File: src/rtl/btb_predictor.sv
// Direct-mapped branch target buffer with 2-bit direction counters.
// Lookup is combinational; training, allocation and flush land on the next rising edge.
module btb_predictor #(
    parameter int ENTRIES    = 64,
    parameter int ADDR_WIDTH = 26,
    parameter int IDX_W      = $clog2(ENTRIES)
) (
    input  logic                  clk,
    input  logic                  rst_n,
    input  logic [ADDR_WIDTH-1:0] i_lookup_pc,
    output logic                  o_pred_taken,
    output logic [ADDR_WIDTH-1:0] o_pred_target,
    input  logic                  i_upd_valid,
    input  logic [ADDR_WIDTH-1:0] i_upd_pc,
    input  logic                  i_upd_taken,
    input  logic [ADDR_WIDTH-1:0] i_upd_target,
    input  logic                  i_upd_mispredict,
    input  logic                  i_flush_all,
    output logic [31:0]           o_hit_count,
    output logic [31:0]           o_mispredict_count
);

    localparam int TAG_W = ADDR_WIDTH - IDX_W - 2;

    logic [ENTRIES-1:0]    r_valid;
    logic [1:0]            r_ctr    [ENTRIES];
    logic [TAG_W-1:0]      r_tag    [ENTRIES];
    logic [ADDR_WIDTH-1:0] r_target [ENTRIES];

    logic [31:0] r_hitCount;
    logic [31:0] r_mispredictCount;

    logic [IDX_W-1:0] w_lkIdx;
    logic [TAG_W-1:0] w_lkTag;
    logic             w_lkHit;
    logic [IDX_W-1:0] w_updIdx;
    logic [TAG_W-1:0] w_updTag;
    logic             w_updHit;
    logic             w_train;
    logic             w_alloc;
    logic             w_writeTarget;
    logic [1:0]       w_ctrNext;
    logic             w_unused;

    // Byte-offset bits never select anything; folding them keeps them visibly consumed.
    assign w_unused = ^{i_lookup_pc[1:0], i_upd_pc[1:0]};

    assign w_lkIdx = i_lookup_pc[IDX_W+1:2];
    assign w_lkTag = i_lookup_pc[ADDR_WIDTH-1:IDX_W+2];
    assign w_lkHit = r_valid[w_lkIdx] && (r_tag[w_lkIdx] == w_lkTag);

    assign o_pred_taken  = w_lkHit && r_ctr[w_lkIdx][1];
    assign o_pred_target = w_lkHit ? r_target[w_lkIdx] : '0;

    assign w_updIdx = i_upd_pc[IDX_W+1:2];
    assign w_updTag = i_upd_pc[ADDR_WIDTH-1:IDX_W+2];
    assign w_updHit = r_valid[w_updIdx] && (r_tag[w_updIdx] == w_updTag);

    // A flush wins over any update presented in the same cycle.
    assign w_train       = i_upd_valid && !i_flush_all && w_updHit;
    assign w_alloc       = i_upd_valid && !i_flush_all && !w_updHit && i_upd_taken;
    assign w_writeTarget = i_upd_valid && !i_flush_all && i_upd_taken;

    always_comb begin
        w_ctrNext = r_ctr[w_updIdx];
        if (i_upd_taken) begin
            if (r_ctr[w_updIdx] != 2'b11) begin
                w_ctrNext = r_ctr[w_updIdx] + 2'b01;
            end
        end else begin
            if (r_ctr[w_updIdx] != 2'b00) begin
                w_ctrNext = r_ctr[w_updIdx] - 2'b01;
            end
        end
    end

    always_ff @(posedge clk or negedge rst_n) begin
        if (!rst_n) begin
            r_valid <= '0;
            for (int i = 0; i < ENTRIES; i++) begin
                r_ctr[i] <= 2'b00;
            end
        end else if (i_flush_all) begin
            r_valid <= '0;
        end else if (w_train) begin
            r_ctr[w_updIdx] <= w_ctrNext;
        end else if (w_alloc) begin
            r_valid[w_updIdx] <= 1'b1;
            r_ctr[w_updIdx]   <= 2'b10;
        end
    end

    // Tag and target payload is only meaningful behind a valid bit, so it carries no reset.
    always_ff @(posedge clk) begin
        if (rst_n && w_writeTarget) begin
            r_target[w_updIdx] <= i_upd_target;
            if (w_alloc) begin
                r_tag[w_updIdx] <= w_updTag;
            end
        end
    end

    always_ff @(posedge clk or negedge rst_n) begin
        if (!rst_n) begin
            r_hitCount <= '0;
        end else if (o_pred_taken && (r_hitCount != 32'hFFFF_FFFF)) begin
            r_hitCount <= r_hitCount + 32'd1;
        end
    end

    always_ff @(posedge clk or negedge rst_n) begin
        if (!rst_n) begin
            r_mispredictCount <= '0;
        end else if (i_upd_valid && i_upd_mispredict && (r_mispredictCount != 32'hFFFF_FFFF)) begin
            r_mispredictCount <= r_mispredictCount + 32'd1;
        end
    end

    assign o_hit_count        = r_hitCount;
    assign o_mispredict_count = r_mispredictCount;

endmodule

File: config.mk
export PLATFORM = ihp-sg13g2
export DESIGN_NAME = btb_predictor
export DESIGN_NICKNAME = d
export VERILOG_FILES = /design/src/rtl/btb_predictor.sv
export SDC_FILE = /design/constraint.sdc
export NUM_CORES = 2
export LEC_CHECK = 0
export BUFFER_PORTS_ARGS = -buffer_cell sg13g2_buf_2
export CORE_MARGIN = 17
export CORE_UTILIZATION = 60
export CTS_CLUSTER_DIAMETER = 120
export DETAILED_ROUTE_END_ITERATION = 8
export PLACE_DENSITY = 0.78
export SLEW_MARGIN = 30
export SYNTH_ARGS = -nofsm -noshare
export SYNTH_HDL_FRONTEND = slang
export SYNTH_SLANG_ARGS = --single-unit
File: constraint.sdc
create_clock -name clk -period 7.8 [get_ports clk]
set_input_delay 1.56 -clock clk [delete_from_list [all_inputs] [get_ports clk]]
set_output_delay 1.56 -clock clk [all_outputs]
set_load 0.02 [all_outputs]
File: ihp-sg13g2_excerpts/config.mk
# Excerpt of ihp-sg13g2/config.mk
# A value set with ?= is a default, which the design's own settings replace.
export DONT_USE_CELLS += \
sg13g2_lgcp_1 \
sg13g2_sighold \
sg13g2_slgcp_1 \
sg13g2_dfrbp_2
export CORE_MARGIN ?= 17.5
export PLACE_DENSITY ?= 0.65
export MIN_ROUTING_LAYER    ?= Metal2
export MAX_ROUTING_LAYER    ?= Metal5
File: ihp-sg13g2_excerpts/tech.lef
# Excerpt of ihp-sg13g2/lef/sg13g2_tech.lef
LAYER Metal2
  TYPE ROUTING ;
  DIRECTION VERTICAL ;
  PITCH 0.48 ;
  WIDTH 0.20 ;
END Metal2
LAYER Metal3
  TYPE ROUTING ;
  DIRECTION HORIZONTAL ;
  PITCH 0.42 ;
  WIDTH 0.20 ;
END Metal3
LAYER Metal4
  TYPE ROUTING ;
  DIRECTION VERTICAL ;
  PITCH 0.48 ;
  WIDTH 0.20 ;
END Metal4
LAYER Metal5
  TYPE ROUTING ;
  DIRECTION HORIZONTAL ;
  PITCH 0.42 ;
  WIDTH 0.20 ;
END Metal5
# Excerpt of ihp-sg13g2/lef/sg13g2_stdcell.lef
SITE CoreSite
  CLASS CORE ;
  SIZE 0.48 BY 3.78 ;
END CoreSite
File: ihp-sg13g2_excerpts/setRC.tcl
# Excerpt of ihp-sg13g2/setRC.tcl
# Resistance in kohm and capacitance in pF, per um of wire. Final timing uses extracted values instead.
set_layer_rc -layer Metal2 -resistance 2.53519E-03 -capacitance 1.69121E-04
set_layer_rc -layer Metal3 -resistance 1.54329E-03 -capacitance 1.82832E-04
set_layer_rc -layer Metal4 -resistance 6.31424E-04 -capacitance 1.66454E-04
set_layer_rc -layer Metal5 -resistance 6.84051E-04 -capacitance 8.57431E-05
set_wire_rc -signal -resistance 2.07259E-03 -capacitance 1.73072E-04
set_wire_rc -clock -resistance 2.48603E-03 -capacitance 1.44812E-04
File: ihp-sg13g2_excerpts/cells.lib
/* Parts of the Liberty data used for synthesis and timing (excerpt, values as in the source).
   Cells: for some kinds of gate, the type with the most total area after synthesis. It also covers
   part of the worst setup path after layout. Some of that path's arcs have their delay table, in
   full. Of an arc's conditions, only those that set its delay on the path are kept. Further tables
   are examples, with their first few index points only. Everything else is left out. */
/* ihp-sg13g2/lib/sg13g2_stdcell_typ_1p20V_25C.lib */
library (sg13g2_stdcell_typ_1p20V_25C) {
  delay_model : table_lookup;
  capacitive_load_unit (1,pf);
  leakage_power_unit : "1pW";
  time_unit : "1ns";
  voltage_unit : "1V";
  nom_temperature : 25;
  nom_voltage : 1.2;
  operating_conditions (sg13g2_stdcell_typ_1p20V_25C) {
    process : 1;
    temperature : 25;
    voltage : 1.2;
  }
  power_lut_template (POWER_7x7ds1) {
    variable_1 : input_transition_time;
    variable_2 : total_output_net_capacitance;
  }
  lu_table_template (TIMING_DELAY_7x7ds1) {
    variable_1 : input_net_transition;
    variable_2 : total_output_net_capacitance;
  }
  power_lut_template (passive_POWER_7x1ds1) {
    variable_1 : input_transition_time;
  }
  cell (sg13g2_a22oi_1) {
    area : 10.8486;
    pin (Y) {
      direction : "output";
      function : "!((A1*A2)+(B1*B2))";
      timing () {
        related_pin : "B2";
        timing_sense : negative_unate;
        timing_type : combinational;
        when : "(A1 * !A2)";
        cell_rise (TIMING_DELAY_7x7ds1) {
          index_1 ("0.0186, 0.0966, 0.174, 0.3294, 0.6408, 1.263, 2.5074");
          index_2 ("0.001, 0.0234, 0.039, 0.0648, 0.108, 0.18, 0.3");
          values ( \
            "0.0488768, 0.181292, 0.271338, 0.41983, 0.66821, 1.08206, 1.77091", \
            "0.0767183, 0.216653, 0.307048, 0.455959, 0.704842, 1.11851, 1.80894", \
            "0.0944001, 0.250369, 0.341671, 0.49049, 0.739276, 1.15394, 1.84245", \
            "0.118289, 0.310258, 0.410019, 0.563008, 0.81227, 1.22599, 1.91567", \
            "0.150558, 0.4019, 0.523683, 0.69707, 0.958837, 1.37604, 2.06512", \
            "0.191179, 0.527392, 0.684325, 0.902302, 1.20882, 1.66016, 2.35871", \
            "0.240286, 0.68933, 0.902984, 1.18863, 1.58235, 2.12844, 2.91052" \
          );
        }
      }
    }
    pin (A1) {
      direction : "input";
      capacitance : 0.00310361;
      rise_capacitance : 0.00308057;
      fall_capacitance : 0.00312665;
    }
    pin (A2) {
      direction : "input";
      capacitance : 0.00309569;
      rise_capacitance : 0.00314706;
      fall_capacitance : 0.00304433;
    }
    pin (B1) {
      direction : "input";
      capacitance : 0.00303787;
      rise_capacitance : 0.00317505;
      fall_capacitance : 0.0029007;
    }
    pin (B2) {
      direction : "input";
      capacitance : 0.00301539;
      rise_capacitance : 0.00307879;
      fall_capacitance : 0.002952;
    }
  }
  cell (sg13g2_buf_8) {
    area : 23.5872;
    cell_leakage_power : 692.69;
    pin (X) {
      direction : "output";
      function : "A";
    }
    pin (A) {
      direction : "input";
      capacitance : 0.00856578;
      rise_capacitance : 0.00870885;
      fall_capacitance : 0.00842272;
    }
  }
  cell (sg13g2_dfrbpq_1) {
    area : 48.9888;
    cell_leakage_power : 510.516;
    pin (Q) {
      direction : "output";
      function : "IQ";
    }
    pin (CLK) {
      direction : "input";
      capacitance : 0.00276968;
      rise_capacitance : 0.00296935;
      fall_capacitance : 0.00253673;
      internal_power () {
        rise_power (passive_POWER_7x1ds1) {
          index_1 ("0.0186, 0.0966, 0.174");
          values ( \
            "0.0110468, 0.0106605, 0.0106869" \
          );
        }
      }
    }
    pin (D) {
      direction : "input";
      capacitance : 0.00141962;
      rise_capacitance : 0.00140953;
      fall_capacitance : 0.00142972;
    }
    pin (RESET_B) {
      direction : "input";
      capacitance : 0.00508666;
      rise_capacitance : 0.00509659;
      fall_capacitance : 0.00507838;
    }
    ff (IQ,IQN) {
      clear : "RESET_B'";
      clocked_on : "CLK";
      next_state : "D";
    }
  }
  cell (sg13g2_mux2_1) {
    area : 18.144;
    cell_leakage_power : 246.339;
    pin (X) {
      direction : "output";
      function : "(!S*A0)+(S*A1)";
      internal_power () {
        related_pin : "S";
        rise_power (POWER_7x7ds1) {
          index_1 ("0.0186, 0.0966, 0.174");
          index_2 ("0.001, 0.0234");
          values ( \
            "0.00907677, 0.00945737", \
            "0.00898543, 0.00934673", \
            "0.00895423, 0.00924473" \
          );
        }
      }
    }
    pin (A0) {
      direction : "input";
      capacitance : 0.00278055;
      rise_capacitance : 0.00282301;
      fall_capacitance : 0.00273808;
    }
    pin (A1) {
      direction : "input";
      capacitance : 0.00288461;
      rise_capacitance : 0.0029269;
      fall_capacitance : 0.00284232;
    }
    pin (S) {
      direction : "input";
      capacitance : 0.00505031;
      rise_capacitance : 0.00509659;
      fall_capacitance : 0.00500403;
    }
  }
  cell (sg13g2_nor2b_1) {
    area : 9.072;
    pin (Y) {
      direction : "output";
      function : "!(A+!B_N)";
      timing () {
        related_pin : "A";
        timing_sense : negative_unate;
        timing_type : combinational;
        cell_fall (TIMING_DELAY_7x7ds1) {
          index_1 ("0.0186, 0.0966, 0.174, 0.3294, 0.6408, 1.263, 2.5074");
          index_2 ("0.001, 0.0234, 0.039, 0.0648, 0.108, 0.18, 0.3");
          values ( \
            "0.0218649, 0.0737125, 0.108211, 0.165156, 0.260477, 0.419347, 0.684112", \
            "0.0430792, 0.119788, 0.157283, 0.215415, 0.310776, 0.469645, 0.734273", \
            "0.0544813, 0.15415, 0.198173, 0.261727, 0.359744, 0.518857, 0.783385", \
            "0.0687593, 0.205549, 0.262289, 0.339516, 0.449647, 0.615229, 0.880707", \
            "0.0872191, 0.280762, 0.358065, 0.460062, 0.597672, 0.79008, 1.07372", \
            "0.108967, 0.384378, 0.495463, 0.635317, 0.822715, 1.06855, 1.40809", \
            "0.130693, 0.515384, 0.677396, 0.882971, 1.1426, 1.48354, 1.92662" \
          );
        }
      }
    }
    pin (A) {
      direction : "input";
      capacitance : 0.00292348;
      rise_capacitance : 0.00299738;
      fall_capacitance : 0.00284958;
    }
    pin (B_N) {
      direction : "input";
      capacitance : 0.00226593;
      rise_capacitance : 0.00229613;
      fall_capacitance : 0.00223574;
    }
  }
  cell (sg13g2_xnor2_1) {
    area : 14.5152;
    pin (Y) {
      direction : "output";
      function : "!(A^B)";
      timing () {
        related_pin : "B";
        timing_sense : non_unate;
        timing_type : combinational;
        cell_rise (TIMING_DELAY_7x7ds1) {
          index_1 ("0.0186, 0.0966, 0.174, 0.3294, 0.6408, 1.263, 2.5074");
          index_2 ("0.001, 0.0234, 0.039, 0.0648, 0.108, 0.18, 0.3");
          values ( \
            "0.04714, 0.18021, 0.270233, 0.418857, 0.667403, 1.08137, 1.77114", \
            "0.0754391, 0.216223, 0.306536, 0.455278, 0.70431, 1.11826, 1.80917", \
            "0.0931871, 0.250497, 0.341779, 0.490536, 0.739384, 1.15429, 1.84316", \
            "0.117208, 0.310498, 0.410206, 0.56315, 0.812356, 1.22616, 1.91621", \
            "0.149833, 0.402467, 0.524303, 0.697577, 0.959387, 1.37655, 2.06584", \
            "0.191337, 0.52849, 0.685582, 0.903255, 1.20989, 1.66133, 2.36013", \
            "0.243792, 0.692733, 0.905899, 1.19166, 1.58563, 2.13011, 2.91259" \
          );
        }
      }
    }
    pin (A) {
      direction : "input";
      capacitance : 0.00562179;
      rise_capacitance : 0.00565498;
      fall_capacitance : 0.0055886;
    }
    pin (B) {
      direction : "input";
      capacitance : 0.00508831;
      rise_capacitance : 0.00510961;
      fall_capacitance : 0.00506701;
    }
  }
}
Use of the excerpt's cells after synthesis --
Cells by type:
- dfrbpq_1 | count 3072, area 150493.6 sq um
- mux2_1 | count 3275, area 59421.6 sq um
- buf_8 | count 292, area 6887.5 sq um
- a22oi_1 | count 226, area 2451.8 sq um
- nor2b_1 | count 110, area 997.9 sq um
- xnor2_1 | count 45, area 653.2 sq um
- types not in the excerpt (34) | count 4435, area 67551.9 sq um
- total | count 11455, area 288457.5 sq um

Cell delays on the worst setup path of the routed design --
With extracted wires. A load is pins plus wire; the timer also models wire resistance, so a delay can differ from the table's value at that load.
Start of the path: path type input -> output, arrival at the input port 1.5600 ns
Arcs:
- buf_2 | timing arc A -> X, transitions rise -> rise, input wire delay 0.0000 ns, input slew 0.0001 ns, load capacitance 0.0820 pF, arc delay 0.1648 ns, arrival at the output 1.7248 ns
- buf_2 | timing arc A -> X, transitions rise -> rise, input wire delay 0.0032 ns, input slew 0.1722 ns, load capacitance 0.0325 pF, arc delay 0.1668 ns, arrival at the output 1.8948 ns
- buf_1 | timing arc A -> X, transitions rise -> rise, input wire delay 0.0008 ns, input slew 0.0785 ns, load capacitance 0.0720 pF, arc delay 0.2745 ns, arrival at the output 2.1701 ns
- buf_1 | timing arc A -> X, transitions rise -> rise, input wire delay 0.0005 ns, input slew 0.2968 ns, load capacitance 0.0432 pF, arc delay 0.2502 ns, arrival at the output 2.4208 ns
- buf_1 | timing arc A -> X, transitions rise -> rise, input wire delay 0.0012 ns, input slew 0.1817 ns, load capacitance 0.0689 pF, arc delay 0.2979 ns, arrival at the output 2.7198 ns
- nor2b_1 | timing arc A -> Y, transitions rise -> fall, input wire delay 0.0004 ns, input slew 0.2845 ns, load capacitance 0.0157 pF, arc delay 0.1471 ns, arrival at the output 2.8673 ns
- buf_1 | timing arc A -> X, transitions fall -> fall, input wire delay 0.0003 ns, input slew 0.1116 ns, load capacitance 0.0885 pF, arc delay 0.2899 ns, arrival at the output 3.1574 ns
- a22oi_1 | timing arc B2 -> Y, transitions fall -> rise, input wire delay 0.0028 ns, input slew 0.2762 ns, load capacitance 0.0047 pF, arc delay 0.1399 ns, arrival at the output 3.3001 ns
- nand4_1 | timing arc D -> Y, transitions rise -> fall, input wire delay 0.0000 ns, input slew 0.1108 ns, load capacitance 0.0148 pF, arc delay 0.2247 ns, arrival at the output 3.5248 ns
- o21ai_1 | timing arc B1 -> Y, transitions fall -> rise, input wire delay 0.0003 ns, input slew 0.3632 ns, load capacitance 0.0320 pF, arc delay 0.2907 ns, arrival at the output 3.8158 ns
- nor4_1 | timing arc B -> Y, transitions rise -> fall, input wire delay 0.0013 ns, input slew 0.3398 ns, load capacitance 0.0069 pF, arc delay 0.1410 ns, arrival at the output 3.9581 ns
- xnor2_1 | timing arc B -> Y, transitions fall -> rise, input wire delay 0.0001 ns, input slew 0.0952 ns, load capacitance 0.0116 pF, arc delay 0.1414 ns, arrival at the output 4.0995 ns
- nand4_1 | timing arc A -> Y, transitions rise -> fall, input wire delay 0.0001 ns, input slew 0.1418 ns, load capacitance 0.0056 pF, arc delay 0.1345 ns, arrival at the output 4.2341 ns
- nor4_1 | timing arc C -> Y, transitions fall -> rise, input wire delay 0.0001 ns, input slew 0.1126 ns, load capacitance 0.0134 pF, arc delay 0.2747 ns, arrival at the output 4.5089 ns
- nand3_1 | timing arc B -> Y, transitions rise -> fall, input wire delay 0.0002 ns, input slew 0.2760 ns, load capacitance 0.0394 pF, arc delay 0.3912 ns, arrival at the output 4.9003 ns
- buf_4 | timing arc A -> X, transitions fall -> fall, input wire delay 0.0021 ns, input slew 0.3513 ns, load capacitance 0.1063 pF, arc delay 0.2370 ns, arrival at the output 5.1393 ns
- buf_1 | timing arc A -> X, transitions fall -> fall, input wire delay 0.0138 ns, input slew 0.1016 ns, load capacitance 0.0264 pF, arc delay 0.1502 ns, arrival at the output 5.3033 ns
- buf_1 | timing arc A -> X, transitions fall -> fall, input wire delay 0.0002 ns, input slew 0.0883 ns, load capacitance 0.0262 pF, arc delay 0.1446 ns, arrival at the output 5.4481 ns
- nor2b_1 | timing arc A -> Y, transitions fall -> rise, input wire delay 0.0002 ns, input slew 0.0874 ns, load capacitance 0.0090 pF, arc delay 0.1070 ns, arrival at the output 5.5552 ns
- buf_2 | timing arc A -> X, transitions rise -> rise, input wire delay 0.0002 ns, input slew 0.0990 ns, load capacitance 0.0239 pF, arc delay 0.1297 ns, arrival at the output 5.6851 ns
End of the path: data arrival time 5.6855 ns, required time 6.2400 ns, setup slack 0.5545 ns

==> flow_summary.yaml <==
run_status:
  status: "finished, violations left"
  violations: "max-fanout violations"
clock_network:
  clk_pin_slew_worst_paths_ns: 0.02
  cts_resized: 0
  cts-root-buf: "buf_16"
  cts_setup_buffers: 0
  htree_levels: 6
  clk_latency_ns: 0.50
  cts_sinks: 3072
  cts_max_path_buffers: 4
  numCtsBuffers: 466
  cts_hold_buf: 0
  cts_tree: "done"
critical_path:
  cp-endpoint: "o_pred_target[23]"
  critPathMaxFanout: 8
  r2r_setup_slack_ns: 3.52
  worstPathRequired_ns: 6.24
  critPathCaptureType: "output port"
  r2r-start: "r_tag[24][6]$_DFFE_PP_"
  cp-startpoint: "i_lookup_pc[4]"
  reg2regPathDepth: 15
  startpoint_type: "input port"
  path_class: "input port to output port"
  critPathArrivalTime_ns: 5.69
  reg2reg_to: "r_tag[14][11]$_DFFE_PP_"
power:
  power_switching_mw: 6.187
  switching_share_pct: 16.35
  p_clk_share_pct: 35.9
  max-vdd-ir-drop_mv: 2.788
  fin_total_pwr_mw: 37.84
  power_density_nw_per_um2: 116.0
  intPower_mw: 31.64
  leakage_nw: 11730
  power_frac_comb_pct: 5.8
  p_seq_share_pct: 58.3
final_layout:
  nNetsFinal: 15210
  final_area_um2: 326200
  final_common_cell: "mux2_1"
  drive_above_1_share_pct: 5.539
  mostFrequentLayoutCells: "3275 x mux2_1, 3072 x dfrbpq_1, 2816 x tiehi"
  areaGrowthSynthToFinish_pct: 13.07
sta:
  fin_tns_setup_ns: 0
  timing.hold.ws_ns: 0.2900
  min_period_over_period_pct: 92.89
  period_minus_slack_ns: 7.245
  final-max-slew-violation-count: 0
  fmax_mhz: 138.0
  worst_slew_pin_slew_ns: 1.359
  rsz0062_at_grt: "false"
  setup_slack_ns: 0.5545
  slew_headroom_pct: 45.80
  clock_skew_ns: 0.03215
  drv_fanout: 1
  hold_viol_final: 0
  setup_violations: 0
drt:
  wl_per_cell_um: 48.90
  drtPass1Iterations: 6
  ant_nets: 0
  routed_via_density: 7.279
  vias: 110200
  drc: 0
  first_iter_violations: 9927
  totalWireLength_um: 740200
global_route:
  antenna_found_initial: 18
  grt_pass1_wl_um: 1021000
  grt_remaining_overflow: 0
  grt_max_degree: 17
  grt.total_usage_pct: 17.16
  grt_pass1_vias: 109400
die:
  nWellTaps: 0
  rows: 182
  die_h_um: 727.4
  start_util_pct: 60.54
  io_pins: 175
  die_area_um2: 529100
  core_area_um2: 476500
  chipWidth_um: 727.4
synthesis:
  ys_seq_elements: 3072
  synth_cells: 11460
  ys.warnings.count: 1
  synth_cell_types: 40
  ys_seq_area_share_pct: 52.17
  syn_area_per_cell_um2: 25.18
  ys.flop_type: "dfrbpq_1"
  syn_area_um2: 288500
placed_design:
  place_area_um2: 304800
  io_buffers: 170
  pre_cts_slack_ns: 0.7838
  place_congestion: 0.6211
  dpl.hpwl_um: 562500
run:
  max-cap-violations: 0
min_path:
  hold_depth: 1
  hp-class: "flop to flop"
[synthesized netlist by cell type (all sizes together) (47+ instances only)]
cell / n / share of area, %
mux2: 3275 / 21
nor2: 352 / 0.89
a221oi: 191 / 0.96
a21oi: 169 / 0.54
nand4: 65 / 0.25
nor3: 47 / 0.15
nand2b: 186 / 0.58
dfrbpq: 3072 / 52
a21o: 86 / 0.38
nand3: 106 / 0.33
buf: 1398 / 6.2
nand2: 390 / 1.0
inv: 168 / 0.32
mux4: 897 / 12
and2: 70 / 0.22
nor2b: 122 / 0.40
a22oi: 226 / 0.85
o21ai: 396 / 1.2
[final cells by class]
| cell class | instances | area [um2] |
|---|---|---|
| multi-input cells | 6816 | 119200 |
| clock inverters | 2 | 12.70 |
| clock buffers | 470 | 21320 |
| inverters | 168 | 936.2 |
| repair buffers | 1786 | 13720 |
| flip-flops and latches | 3072 | 150500 |
| diodes | 6 | 32.66 |
| fillers | 19540 | 150300 |
| tie cells | 2816 | 20440 |
[flip-flops by register name, summed over array words and instances (netlist names)]
register	flops
o_mispredict_count	32
o_hit_count	32
r_target	1664
r_ctr	128
r_valid	64
r_tag	1152
[through the flow]
| step | util, % | instances |
|---|---|---|
| finish | 68.45 | 15140 |
| global route | 68.45 | 15130 |
| CTS | 68.44 | 15130 |
| detailed placement | 63.97 | 14660 |
| global placement | 63.97 | 14660 |
| floorplan | - | 14270 |
[critical path, cell delays in order]
cell     delay [ns]
buf_2          0.16
buf_2          0.17
buf_1          0.27
buf_1          0.25
buf_1          0.30
nor2b_1        0.15
buf_1          0.29
a22oi_1        0.14
nand4_1        0.22
o21ai_1        0.29
nor4_1         0.14
xnor2_1        0.14
nand4_1        0.13
nor4_1         0.27
nand3_1        0.39
buf_4          0.24
buf_1          0.15
buf_1          0.14
nor2b_1        0.11
buf_2          0.13
[worst min-delay path by stage]
stage                                  endpoint  slack (ns)                         from
finish              o_hit_count[26]$_DFFE_PN0P_        0.29  o_hit_count[26]$_DFFE_PN0P_
global route              r_ctr[38]$_DFFE_PN0P_        0.31        r_ctr[38]$_DFFE_PN0P_
CTS                 o_hit_count[26]$_DFFE_PN0P_        0.29  o_hit_count[26]$_DFFE_PN0P_
detailed placement  o_hit_count[26]$_DFFE_PN0P_        0.29  o_hit_count[26]$_DFFE_PN0P_
global placement     o_hit_count[6]$_DFFE_PN0P_        0.28   o_hit_count[6]$_DFFE_PN0P_
floorplan                 r_ctr[70]$_DFFE_PN0P_        0.27        r_ctr[70]$_DFFE_PN0P_
[power by group through the flow]
stage / registers (mW) / clock network [mW] / logic [mW]
floorplan: 22.2 / 0 / 1.61
global placement: 22.2 / 0 / 2.07
detailed placement: 22.2 / 0 / 2.10
CTS: 22.1 / 13.5 / 2.11
global route: 22.1 / 14.0 / 2.29
finish: 22.1 / 13.6 / 2.20
[layer usage]
| layer | up-vias | part of all wire, % | wire, um | GRT usage, % |
|---|---|---|---|---|
| Metal5 | - | 0.70 | 5164 | 0.2382 |
| Metal2 | 53720 | 47 | 346100 | 39.64 |
| Metal3 | 6124 | 43 | 316300 | 26.75 |
| Metal4 | 384 | 9.8 | 72590 | 3.447 |
| Metal1 | 49950 | - | - | - |
[cell families after synthesis]
group | after synthesis | synth area share (%)
AO/OA/AOI/OAI | 1068 | 3.970
XOR/XNOR | 77 | 0.3875
buffers and inverters | 1566 | 6.495
flip-flops | 3072 | 52.17
multiplexers | 4172 | 32.45
other | 1 | 0.002516
AND/OR/NAND/NOR | 1499 | 4.524
Note: power is estimated with default switching activity, not from simulation.
